File: src/rtl/forward_hazard_unit_pkg.sv
`default_nettype none
// ============================================================================
// Module      : forward_hazard_unit_pkg
// Description : Shared types and constants for the forward/hazard unit.
//               The tracking-pipe entry struct, the forwarding-select width
//               helper and the "no forward" select value.
// Revision    : 1.0 - initial release
// ============================================================================
package forward_hazard_unit_pkg;

  // Widest register address the entry struct can hold. ADDR_W must not exceed
  // it. Narrower addresses are zero-extended into the rd field.
  localparam int c_RD_MAX_W = 8;

  // Select value meaning "no in-flight producer, read the register file".
  localparam int FWD_NONE = 0;

  // One tracked downstream instruction.
  typedef struct packed {
    logic                  valid;
    logic [c_RD_MAX_W-1:0] rd;
    logic                  wr;
    logic                  ld;
  } fhu_entry_t;

  // Select width: values 0..depth need clog2(depth+1) bits.
  function automatic int fhu_sel_w(input int depth);
    return $clog2(depth + 1);
  endfunction

endpackage
`default_nettype wire

File: src/rtl/fhu_port_match.sv
`default_nettype none
// ============================================================================
// Module      : fhu_port_match
// Description : Per-read-port priority match against the tracking pipe.
//               Returns the youngest matching stage (1-based) and whether
//               that producer is a load. Register 0 never matches.
// Revision    : 1.0 - initial release
// ============================================================================
module fhu_port_match
  import forward_hazard_unit_pkg::*;
#(
  parameter int ADDR_W = 5,
  parameter int DEPTH  = 2,
  parameter int SEL_W  = 2
) (
  input  logic [ADDR_W-1:0]      i_rs,
  input  logic                   i_used,
  input  fhu_entry_t [DEPTH-1:0] i_pipe,
  output logic [SEL_W-1:0]       o_sel,
  output logic                   o_ld
);

  logic [c_RD_MAX_W-1:0] w_rs_ext;

  assign w_rs_ext = c_RD_MAX_W'(i_rs);

  // Scan oldest to youngest so the youngest (lowest stage) match is left last.
  always_comb begin
    o_sel = SEL_W'(FWD_NONE);
    o_ld  = 1'b0;
    for (int k = DEPTH - 1; k >= 0; k--) begin
      if (i_used && i_pipe[k].valid && i_pipe[k].wr &&
          (i_pipe[k].rd != '0) && (i_pipe[k].rd == w_rs_ext)) begin
        o_sel = SEL_W'(k + 1);
        o_ld  = i_pipe[k].ld;
      end
    end
  end

endmodule
`default_nettype wire

File: src/rtl/forward_hazard_unit.sv
`default_nettype none
// ============================================================================
// Module      : forward_hazard_unit
// Description : Decode-stage forwarding-select and load-use stall unit.
//               Tracks DEPTH downstream stages, picks the youngest producer
//               per read port, stalls on loads whose data is not yet
//               forwardable, and counts stall cycles (saturating).
// Revision    : 1.0 - initial release
// ============================================================================
module forward_hazard_unit
  import forward_hazard_unit_pkg::*;
#(
  parameter int ADDR_W   = 5,
  parameter int NPORTS   = 2,
  parameter int DEPTH    = 2,
  parameter int LOAD_LAT = 1,
  parameter int CNT_W    = 16,
  localparam int SEL_W   = fhu_sel_w(DEPTH)
) (
  input  logic                     clk,
  input  logic                     reset,
  input  logic                     id_valid,
  input  logic [NPORTS*ADDR_W-1:0] id_rs,
  input  logic [NPORTS-1:0]        id_rs_used,
  input  logic [ADDR_W-1:0]        id_rd,
  input  logic                     id_reg_write,
  input  logic                     id_mem_read,
  input  logic                     flush,
  output logic                     stall,
  output logic [NPORTS*SEL_W-1:0]  ex_fwd_sel,
  output logic [CNT_W-1:0]         stall_cnt
);

  fhu_entry_t [DEPTH-1:0]  r_pipe;
  fhu_entry_t              w_new;
  logic [NPORTS*SEL_W-1:0] w_sel;
  logic [NPORTS*SEL_W-1:0] r_fwd_sel;
  logic [NPORTS-1:0]       w_ld;
  logic [NPORTS-1:0]       w_hazard;
  logic [CNT_W-1:0]        r_stall_cnt;
  logic                    w_stall;
  logic                    w_issue;

  // A port hazards when its winning producer is a load still too young.
  generate
    for (genvar p = 0; p < NPORTS; p++) begin : g_port
      fhu_port_match #(
        .ADDR_W (ADDR_W),
        .DEPTH  (DEPTH),
        .SEL_W  (SEL_W)
      ) u_match (
        .i_rs   (id_rs[p*ADDR_W +: ADDR_W]),
        .i_used (id_rs_used[p]),
        .i_pipe (r_pipe),
        .o_sel  (w_sel[p*SEL_W +: SEL_W]),
        .o_ld   (w_ld[p])
      );

      assign w_hazard[p] = w_ld[p] && (w_sel[p*SEL_W +: SEL_W] <= SEL_W'(LOAD_LAT));
    end
  endgenerate

  // Flush overrides any hazard: the squashed instruction neither stalls nor issues.
  assign w_stall = id_valid && !flush && (|w_hazard);
  assign w_issue = id_valid && !w_stall && !flush;

  // Entry entering stage 1: the issuing instruction, or a bubble.
  always_comb begin
    w_new = '0;
    if (w_issue) begin
      w_new.valid = 1'b1;
      w_new.rd    = c_RD_MAX_W'(id_rd);
      w_new.wr    = id_reg_write;
      w_new.ld    = id_mem_read;
    end
  end

  // Advance the tracking pipe; flush also kills the stage-1 instruction moving on.
  always_ff @(posedge clk) begin
    if (reset) begin
      r_pipe <= '0;
    end else begin
      r_pipe[0] <= w_new;
      for (int k = 1; k < DEPTH; k++) begin
        if ((k == 1) && flush) begin
          r_pipe[k] <= '0;
        end else begin
          r_pipe[k] <= r_pipe[k-1];
        end
      end
    end
  end

  // Selects decided in decode are applied one cycle later in EX.
  always_ff @(posedge clk) begin
    if (reset) begin
      r_fwd_sel <= '0;
    end else if (w_issue) begin
      r_fwd_sel <= w_sel;
    end else begin
      r_fwd_sel <= '0;
    end
  end

  // Saturating stall-cycle counter.
  always_ff @(posedge clk) begin
    if (reset) begin
      r_stall_cnt <= '0;
    end else if (w_stall && (r_stall_cnt != {CNT_W{1'b1}})) begin
      r_stall_cnt <= r_stall_cnt + CNT_W'(1);
    end
  end

  assign stall      = w_stall;
  assign ex_fwd_sel = r_fwd_sel;
  assign stall_cnt  = r_stall_cnt;

endmodule
`default_nettype wire

File: config.mk
export PLATFORM = ihp-sg13g2
export DESIGN_NAME = forward_hazard_unit
export DESIGN_NICKNAME = d
export VERILOG_FILES = /design/src/rtl/forward_hazard_unit_pkg.sv /design/src/rtl/fhu_port_match.sv /design/src/rtl/forward_hazard_unit.sv
export SDC_FILE = /design/constraint.sdc
export NUM_CORES = 1
export LEC_CHECK = 0
export ABC_AREA = 1
export CELL_PAD_IN_SITES_DETAIL_PLACEMENT = 0
export CELL_PAD_IN_SITES_GLOBAL_PLACEMENT = 1
export CORE_ASPECT_RATIO = 0.7
export CORE_MARGIN = 30
export CORE_UTILIZATION = 35
export CTS_CLUSTER_SIZE = 6
export DETAILED_ROUTE_END_ITERATION = 8
export DONT_BUFFER_PORTS = 1
export PLACE_DENSITY = 0.6
export SYNTH_ARGS = -nofsm -noshare
export SYNTH_HDL_FRONTEND = slang
export SYNTH_SLANG_ARGS = --single-unit
File: constraint.sdc
create_clock -name clk -period 3.1 [get_ports clk]
set_clock_uncertainty 0.2 [all_clocks]
set_input_delay 0.62 -clock clk [delete_from_list [all_inputs] [get_ports clk]]
set_output_delay 0.62 -clock clk [all_outputs]
set_load 0.05 [all_outputs]
# == After elaboration in Yosys (flattened, before gate mapping) ==
# Cells that the tools add are included.
# word_totals
regBits,42
out_inout_bits,21
# op_classes
mux,9
eq_ne,5
bitwise,1
n_lt_le_gt_ge,2
n_reduce_logical,30
add_sub_neg,1
# op_table
cell,count
equality test 8 x 5 -> 1 bit,4
logical AND 1 bit,23
"adder 16 x 1 -> 16 bit, second input constant",1
"!= test 16 bit, second input constant",1
nonzero test 8 bit,2
two-way mux 11 bit,1
two-way mux 2 bit,4
OR reduction 2 bit,3
"<= comparator 2 x 1 -> 1 bit, second input constant",2
two-way mux 1 bit,4
zero test 1 bit,2
inverter 1 bit,1

# == Depth between registers and ports, before layout ==
# Gate-level depths: netlist of the first run.
# logic_depth
depth_word,15
depth_mapped,13
ltp_nobuf,13

# == By module ==
# A second synthesis of the first run with hierarchy kept.
# unflattened
hier_cells,284
area_unflattened_um2,3890.0
# by_module_without_submodules
mod,area_each_um2,n_inst,cells_each
forward_hazard_unit,2899.4,1,166
fhu_port_match,495.3,2,59

# == Worst setup path after synthesis of the first run ==
# OpenSTA, ideal clock, no wires.
# synth_path
kind,input to output
start,in id_rs[2]
end,out stall
path_slack_ps,880
cell_stages,7
arrival_ps,1400
required_time_ps,2280
n_path_buf,1
path_cell_list,xor2_1 > nor4_1 > nand3_1 > nand2_1 > nand2_1 > nor2b_1 > buf_4
# synth_via
elab_chain_cells,8
word_cells_on_any_way,12
classes_between,order compare (1); eq/ne (2); mux (4); reduce/logical (5)
# synth_lines
item,line_no,source
start: declaration,forward_hazard_unit.sv:23,"input logic [NPORTS*ADDR_W-1:0] id_rs,"
equality test 8 x 5 -> 1 bit,fhu_port_match.sv:33,(i_pipe[k].rd != '0) && (i_pipe[k].rd == w_rs_ext)) begin
logical AND 1 bit,fhu_port_match.sv:33,
two-way mux 2 bit (2 in series),fhu_port_match.sv:32,if (i_used && i_pipe[k].valid && i_pipe[k].wr &&
<= comparator 2 x 1 -> 1 bit,forward_hazard_unit.sv:59,assign w_hazard[p] = w_ld[p] && (w_sel[p*SEL_W +: SEL_W] <= SEL_W'(LOAD_LAT));
logical AND 1 bit *,forward_hazard_unit.sv:59,
OR reduction 2 bit *,forward_hazard_unit.sv:64,assign w_stall = id_valid && !flush && (|w_hazard);
logical AND 1 bit *,forward_hazard_unit.sv:64,
end: declaration,forward_hazard_unit.sv:29,"output logic stall,"
# Every way passes the cells marked *; elsewhere a longest branch is shown, timed or not.

# == Worst setup path after layout of the first run ==
# Ends and elaborated chain as after synthesis.

==> flow_summary.json, run 1 <==
{
  "path_clk_slew_ps": 40,
  "fin_tns_setup_ps": 0,
  "ratio_of_cells_with_drive_above_1_in_the_final_layout": 0.0458,
  "worst_setup_path_category": "input port to primary output",
  "ff2ff_setup_slack_ps": 740,
  "cp_top_family": "simple AND/OR/NAND/NOR gates",
  "postSynthAreaPerCell_um2": 14.5,
  "critPathCapture": "stall",
  "cts-root-buf": "buf_4",
  "synth.distinct_cells": 21,
  "grt_antenna_before_repair": 0,
  "cts_post_setup_buffers_inserted": 0,
  "vias_per_cell": 5.26,
  "tightest_slew_ps": 335,
  "first_pass_grt_wire_length_um": 10300,
  "netlist.area_leader.share": 0.509,
  "worstSetupEndpointType": "primary output",
  "period_needed_ps": 2420,
  "routedLengthmetal2_um": 3290,
  "register_bit_total_from_synthesis": 35,
  "dr.pass1.iters": 4,
  "post_dp_cell_area_mm2": 0.00362,
  "crit_start": "id_rs[2]",
  "dieHeight_um": 142,
  "dp.cells": 270,
  "clock_tree.htree_level_count": 3,
  "pin_count_of_the_biggest_net_entering_global_routing": 9,
  "fin_area_mm2": 0.00378,
  "worst_hold_startpoint": "r_pipe[1]",
  "initial_core_util": 0.364,
  "layout.nets": 304,
  "crit_buf_inv": 1,
  "library_cell_occupying_the_most_area_in_the_post_synthesis_netlist": "dfrbpq_1",
  "routability_congestion_estimate": 0.479,
  "yosysSeqAreaShare": 0.509,
  "cp_slowest_stage_delay_ps": 280,
  "instances_no_fill": 284,
  "cts_tree": "built",
  "totalWireLength_um": 6730,
  "worstSetupStartpointType": "input port",
  "portBuffers": 0,
  "track_usage": 0.0388,
  "cts_resized": 0,
  "ant_nets": 0,
  "dieWidth_um": 177,
  "worst-path-stages": 7,
  "worstHoldPathType": "register to register",
  "metal3WireLength_um": 3370,
  "antenna_cells": 0,
  "tap_cells": 0,
  "max-cap-violations": 0,
  "report.final.slew_viol_count": 0,
  "via_count_of_the_first_global_routing_pass": 1638,
  "yosys_warnings": 1,
  "cp.required_ps": 2280,
  "clock_tree_sinks": 35,
  "worstHoldPathCells": 2,
  "final-setup-viol-count": 0,
  "hold_ws_ps": 75.0,
  "synth_area_mm2": 0.00337,
  "hold_viol": 0,
  "clk_path_buf_depth": 2,
  "placement_rows": 21,
  "timing.critical_path.arrival_ps": 1600,
  "via_count": 1494,
  "wl_metal4_um": 60,
  "worst_ir_drop_vdd_v": 0.00154,
  "hold_buffers": 0,
  "design.portCount": 44,
  "crit_fanout": 5,
  "timing.reg2reg.worst_path_depth": 11,
  "postSynthCellCount": 232,
  "maxClockFrequency_ghz": 0.413,
  "crit_chain": "xor2_1, nor4_1, nand3_1, nand2_1, nand2_1, nor2b_1, buf_1",
  "drv_fanout": 0,
  "floorplan.core_area_mm2": 0.00926,
  "regToRegEndpoint": "stall_cnt[4]",
  "status": "completed",
  "hpwl_um": 5500,
  "grt.overflow.total": 0,
  "slew-limit-headroom": 0.866,
  "synth.area.top_cells": "dfrbpq_1 51%, nand2_1 7.3%, inv_1 6.6%",
  "synthToLayoutAreaGrowth_pct": 12.2,
  "power.leakage_nw": 350,
  "crit_path_top_delay_cell": "buf_1",
  "residual_drc_count": 0,
  "die_area_mm2": 0.0252,
  "clock_latency_late_sink_ps": 230,
  "critical_path.reg2reg.startpoint": "stall_cnt[1]",
  "wl_per_cell_um": 23.7,
  "numCtsBuffers": 9,
  "initialDrtViolationCount": 47,
  "critPathMostFrequentCell": "nand2_1",
  "final_min_period_over_clock_period": 0.782,
  "powerDensity_mw_per_mm2": 230,
  "grt_setup_unrepaired": "false"
}
synth_stat cells, drive strengths merged:
cell / n
nor2b: 17
nor2: 28
inv: 42
a22oi: 7
xor2: 7
nand2: 34
nor4: 2
buf: 4
nand4: 5
nor3: 14
o21ai: 2
tiehi: 1
dfrbpq: 35
nand2b: 2
xnor2: 6
nand3: 18
a21oi: 8
cells in the final DEF (no fill, tap or decap), types with 5 or more instances in the layout:
| cell | n |
|---|---|
| nor3_1 | 12 |
| xnor2_1 | 6 |
| a22oi_1 | 7 |
| dfrbpq_1 | 35 |
| xor2_1 | 7 |
| nand3_1 | 18 |
| nor2b_1 | 17 |
| nand2_1 | 34 |
| inv_1 | 46 |
| nand4_1 | 5 |
| a21oi_1 | 8 |
| buf_4 | 9 |
| tiehi | 35 |
| buf_1 | 8 |
| nor2_1 | 27 |
power breakdown:
part / internal (W) / total [W] / switching [W]
registers: 0.000614 / 0.000616 / 0.00000208
logic: 0.0000114 / 0.0000270 / 0.0000156
clock network: 0.000111 / 0.000224 / 0.000113
total: 0.000736 / 0.000867 / 0.000130
metrics by stage:
step,worst slack (ps),utilization,power (W)
after global routing,454,0.408,0.000900
after floorplan,880,-,0.000646
after CTS,636,0.408,0.000878
after detailed placement,638,0.391,0.000650
after global placement,654,0.391,0.000650
final,676,0.408,0.000867
tightest hold or removal path, cell delays in order (launching register included):
cell      delay, ps
dfrbpq_1        170
inv_1            40
nor2_1           30
how the worst min path moves through the flow:
| stage | endpoint | slack [ps] |
|---|---|---|
| 6_report | r_pipe[12] | 80 |
| 4_1_cts | r_pipe[12] | 80 |
| 2_1_floorplan | r_pipe[21] | 50 |
| 5_1_grt | r_pipe[12] | 90 |
| 3_5_place_dp | r_pipe[21] | 60 |
| 3_3_place_gp | r_pipe[21] | 70 |
final cells by class:
class	count	area, um^2
Fill cell	600	5480
Sequential cell	35	1710
Clock buffer	9	131
Timing Repair Buffer	8	58.1
Tie cell	35	254
Clock inverter	5	27.2
Multi-Input combinational cell	150	1360
Inverter	42	230
per-layer routing:
layer	share of wire	track usage
Metal4	0.0089	0
Metal5	0	0
Metal3	0.50	0.0703
Metal2	0.49	0.0864
sequential cells by signal (all words and copies together), names as in the netlist:
signal / cells
ex_fwd_sel: 4
stall_cnt: 16
r_pipe: 15
logic make-up (layout without fill, tap and decap cells):
kind of cell / after synthesis / after routing / synth area share
buf+inv: 46 / 64 / 0.0836
other cells: 1 / 35 / 0.00216
flops: 35 / 35 / 0.509
compound gates: 17 / 17 / 0.0495
simple gates: 120 / 120 / 0.299
xor+xnor: 13 / 13 / 0.0561
No activity file was read; power rests on OpenSTA's default activity.
==> run 2: changes to the inputs <==
clock period = 2.3 ns   (was 3.1 ns; I/O delays follow)
==> flow_summary.json, run 2 (same netlist as run 1, synthesis figures left out) <==
{
  "path_clk_slew_ps": 40,
  "timing.reg2reg.worst_path_depth": 11,
  "worstSetupStartpointType": "register",
  "final_cell_mix": "46 x inv_1, 35 x dfrbpq_1, 35 x tiehi",
  "crit_chain": "nand3_1, nor3_2, nand4_1, nor2_2, nand3_1, nor3_2, nand3_1, buf_2, nand2_1, nand2_1, a21oi_1",
  "ratio_of_cells_with_drive_above_1_in_the_final_layout": 0.0512,
  "cp_top_family": "simple AND/OR/NAND/NOR gates",
  "post-layout-total-power_w": 0.00116,
  "antenna_cells": 0,
  "worstHoldPathType": "register to register",
  "regToRegEndpoint": "stall_cnt[5]",
  "max-cap-violations": 0,
  "worstHoldPathCells": 2,
  "drv_fanout": 0,
  "fin_area_mm2": 0.00385,
  "vias_per_cell": 5.03,
  "via_count": 1473,
  "power.leakage_nw": 339,
  "layout.cells.most_common": "inv_1",
  "maxClockFrequency_ghz": 0.489,
  "worst_hold_startpoint": "r_pipe[10]",
  "critPathMostFrequentCell": "nand3_1",
  "crit_path_top_delay_cell": "nand3_1",
  "layout.nets": 313,
  "initial_core_util": 0.364,
  "placement_rows": 21,
  "first_pass_grt_wire_length_um": 10500,
  "design.portCount": 44,
  "timing.critical_path.arrival_ps": 1950,
  "cts_post_setup_buffers_inserted": 0,
  "report.final.slew_viol_count": 0,
  "tap_cells": 0,
  "worst_setup_path_category": "register to register",
  "ant_nets": 0,
  "track_usage": 0.0398,
  "hpwl_um": 5700,
  "hold_ws_ps": 69.5,
  "die_area_mm2": 0.0252,
  "clock_tree_sinks": 35,
  "post_dp_cell_area_mm2": 0.00369,
  "fin_tns_setup_ps": 0,
  "gr-usage-metal2": 0.0887,
  "cts_tree": "built",
  "floorplan.core_area_mm2": 0.00926,
  "clk_path_buf_depth": 2,
  "period_needed_ps": 2040,
  "instances_no_fill": 293,
  "ff2ff_setup_slack_ps": 260,
  "pin_count_of_the_biggest_net_entering_global_routing": 9,
  "initialDrtViolationCount": 67,
  "clock_tree.htree_level_count": 3,
  "grt_antenna_before_repair": 0,
  "worstSetupEndpointType": "register",
  "hold_viol": 0,
  "clock_latency_late_sink_ps": 230,
  "dieHeight_um": 142,
  "tightest_slew_ps": 295,
  "hold_buffers": 0,
  "critical_path.reg2reg.startpoint": "stall_cnt[2]",
  "powerDensity_mw_per_mm2": 302,
  "worst_ir_drop_vdd_v": 0.00215,
  "final_min_period_over_clock_period": 0.889,
  "crit_fanout": 8,
  "final-setup-viol-count": 0,
  "grt.overflow.total": 0,
  "crit_buf_inv": 1,
  "residual_drc_count": 0,
  "global_routing_metal3_resource_utilization": 0.0722,
  "cts_resized": 0,
  "cp_slowest_stage_delay_ps": 240,
  "grt_setup_unrepaired": "false",
  "largest_register_ffs": 16,
  "numCtsBuffers": 9,
  "synthToLayoutAreaGrowth_pct": 14.3,
  "slew-limit-headroom": 0.882,
  "dp.cells": 279,
  "wl_per_cell_um": 23.4,
  "routability_congestion_estimate": 0.478,
  "via_count_of_the_first_global_routing_pass": 1589,
  "status": "completed",
  "dieWidth_um": 177,
  "grt-busiest-layer": "Metal2",
  "totalWireLength_um": 6870,
  "worstHoldEndpoint": "r_pipe[21]",
  "grt_util_metal4": 0,
  "cp.required_ps": 2200,
  "portBuffers": 0,
  "cts-root-buf": "buf_4",
  "dr.pass1.iters": 4
}
==> run 2: per-layer routing <==
metal   routed length, um  share of wire
Metal5                  0              0
Metal4                 55         0.0080
Metal3               3490           0.51
Metal2               3330           0.48
==> run 2: final cells by class <==
| class | instances | area [um^2] |
|---|---|---|
| Fill cell | 624 | 5410 |
| Tie cell | 35 | 254 |
| Inverter | 42 | 230 |
| Multi-Input combinational cell | 150 | 1360 |
| Sequential cell | 35 | 1710 |
| Timing Repair Buffer | 17 | 127 |
| Clock inverter | 5 | 27.2 |
| Clock buffer | 9 | 131 |
==> run 2: metrics by stage <==
step / setup WS [ps] / util
floorplan: 359 / -
global placement: 201 / 0.398
detailed placement: 209 / 0.398
CTS: 184 / 0.415
global route: 11.0 / 0.415
finish: 256 / 0.415
==> run 2: worst max-delay path by stage <==
| stage | from | endpoint | slack [ps] | cells past startpoint |
|---|---|---|---|---|
| 6_report | stall_cnt[2] | stall_cnt[5] | 260 | 11 |
| 2_1_floorplan | stall_cnt[0] | stall_cnt[0] | 360 | 11 |
| 3_3_place_gp | stall_cnt[2] | stall_cnt[5] | 200 | 11 |
| 4_1_cts | stall_cnt[1] | stall_cnt[2] | 180 | 11 |
| 3_5_place_dp | stall_cnt[2] | stall_cnt[5] | 210 | 11 |
| 5_1_grt | stall_cnt[1] | stall_cnt[2] | 10 | 11 |
==> run 2: power by group <==
part           switching (W)  total [W]  internal [W]
clock network       0.000146   0.000296      0.000150
logic              0.0000215  0.0000368     0.0000153
registers         0.00000274   0.000830      0.000828
==> run 2: worst register-to-register path: stages (launching register included) <==
cell and delay, ps:
dfrbpq_1 190, nand3_1 160, nor3_2 140, nand4_1 210, nor2_2 110, nand3_1 170
nor3_2 140, nand3_1 240, buf_2 180, nand2_1 60, nand2_1 60, a21oi_1 70
==> run 3: changes to the inputs <==
REMOVE_ABC_BUFFERS = 1   (was default)
==> flow_summary.json, run 3 (same netlist as run 1, synthesis figures left out) <==
{
  "hold_viol": 0,
  "cts_resized": 0,
  "period_needed_ps": 2030,
  "hold_buffers": 0,
  "slew-limit-headroom": 0.871,
  "worstSetupStartpointType": "register",
  "dieWidth_um": 177,
  "cts_post_setup_buffers_inserted": 0,
  "final.setup.worst_slack_ps": 271,
  "report.final.slew_viol_count": 0,
  "initialDrtViolationCount": 65,
  "layout.nets": 313,
  "pin_count_of_the_biggest_net_entering_global_routing": 9,
  "synthToLayoutAreaGrowth_pct": 14.2,
  "dieHeight_um": 142,
  "max-cap-violations": 0,
  "status": "completed",
  "crit_path_top_delay_cell": "dfrbpq_1",
  "design.portCount": 44,
  "worst_ir_drop_vdd_v": 0.00289,
  "placement_rows": 21,
  "floorplan.core_area_mm2": 0.00926,
  "final.fill_count": 606,
  "power.leakage_nw": 343,
  "cp.required_ps": 1640,
  "worst_hold_startpoint": "r_pipe[1]",
  "ant_nets": 0,
  "cp_slowest_stage_delay_ps": 240,
  "crit_chain": "xnor2_1, nand4_1, nor2_1, nand2_1, nand2_1, nand2_1, nor2b_1, buf_2",
  "powerDensity_mw_per_mm2": 304,
  "routability_congestion_estimate": 0.479,
  "critPathMostFrequentCell": "nand2_1",
  "tap_cells": 0,
  "antenna_cells": 0,
  "hold_ws_ps": 72.6,
  "worst_setup_path_category": "register to primary output",
  "grt_setup_unrepaired": "false",
  "path_clk_slew_ps": 40,
  "area_of_all_sequential_standard_cells_mm2": 0.00171,
  "initial_core_util": 0.364,
  "track_usage": 0.0394,
  "largest_register_ffs": 16,
  "final_min_period_over_clock_period": 0.882,
  "via_count_of_the_first_global_routing_pass": 1585,
  "tightest_slew_ps": 322,
  "multi_input_area_mm2": 0.00136,
  "clock_tree_sinks": 35,
  "cts_tree": "built",
  "grt_antenna_before_repair": 0,
  "wl_per_cell_um": 23.5,
  "routedLengthmetal2_um": 3110,
  "crit_start": "r_pipe[4]",
  "clock_latency_late_sink_ps": 230,
  "hpwl_um": 5710,
  "layout.cells.most_common": "inv_1",
  "clock_tree.htree_level_count": 3,
  "pre_cts_worst_setup_slack_ps": 259,
  "totalWireLength_um": 6880,
  "die_area_mm2": 0.0252,
  "ratio_of_cells_with_drive_above_1_in_the_final_layout": 0.0478,
  "final-setup-viol-count": 0,
  "cts-root-buf": "buf_4",
  "highest_layer": "Metal4",
  "maxClockFrequency_ghz": 0.493,
  "via_count": 1490,
  "grt.overflow.total": 0,
  "residual_drc_count": 0,
  "first_pass_grt_wire_length_um": 10500,
  "wl_metal4_um": 63,
  "portBuffers": 0,
  "critical_path.reg2reg.startpoint": "stall_cnt[2]",
  "worstSetupEndpointType": "primary output",
  "final_cell_mix": "46 x inv_1, 35 x dfrbpq_1, 35 x tiehi",
  "dr.pass1.iters": 4,
  "metal3WireLength_um": 3700,
  "vias_per_cell": 5.09,
  "clk_path_buf_depth": 2,
  "numCtsBuffers": 9,
  "timing.critical_path.arrival_ps": 1370,
  "crit_fanout": 8,
  "drv_fanout": 0,
  "worstHoldPathType": "register to register"
}
## run 3: cell count changes in the layout (fill, tap and decap cells not counted)
cell / previous run / this run
buf_1: 15 / 16
buf_2: 2 / 1
## run 3: layer usage
| layer | up-vias | global-route usage |
|---|---|---|
| Metal5 | - | 0 |
| Metal4 | 0 | 0 |
| Metal3 | 10 | 0.0754 |
| Metal2 | 640 | 0.0828 |
| Metal1 | 840 | - |
## run 3: final timing paths
| path | slack [ps] | endpoint | cells after the start |
|---|---|---|---|
| hold / removal | 70 | r_pipe[12] | 2 |
| setup reg to reg | 280 | stall_cnt[5] | 11 |
| hold reg to reg | 70 | r_pipe[12] | 2 |
| setup / recovery | 270 | stall | 8 |
## run 3: final cells by class
| class | count | share of cell area |
|---|---|---|
| multi-input cells | 150 | 0.354 |
| clock buffers | 9 | 0.0340 |
| flip-flops and latches | 35 | 0.446 |
| tie cells | 35 | 0.0661 |
| repair buffers | 17 | 0.0326 |
| clock inverters | 5 | 0.00708 |
| inverters | 42 | 0.0599 |
## run 3: power breakdown
part	switching [W]	internal (W)
clock network	0.000150	0.000150
registers	0.00000275	0.000827
logic	0.0000216	0.0000153
total	0.000174	0.000993
## run 3: per-stage QoR
step	setup TNS (ps)	utilization	total power, W	cell area [um^2]	cells
floorplan	-798	-	0.000869	3560	262
global placement	0	0.398	0.000877	3690	279
detailed placement	0	0.398	0.000877	3690	279
CTS	0	0.415	0.00118	3840	293
global route	0	0.415	0.00121	3840	293
finish	0	0.415	0.00117	3840	293
## run 3: critical path, delay by kind of cell, from the launching register on
kind	cells	cell delay, ps
simple gates	6	560
flops	1	240
buf+inv	1	220
xor+xnor	1	120
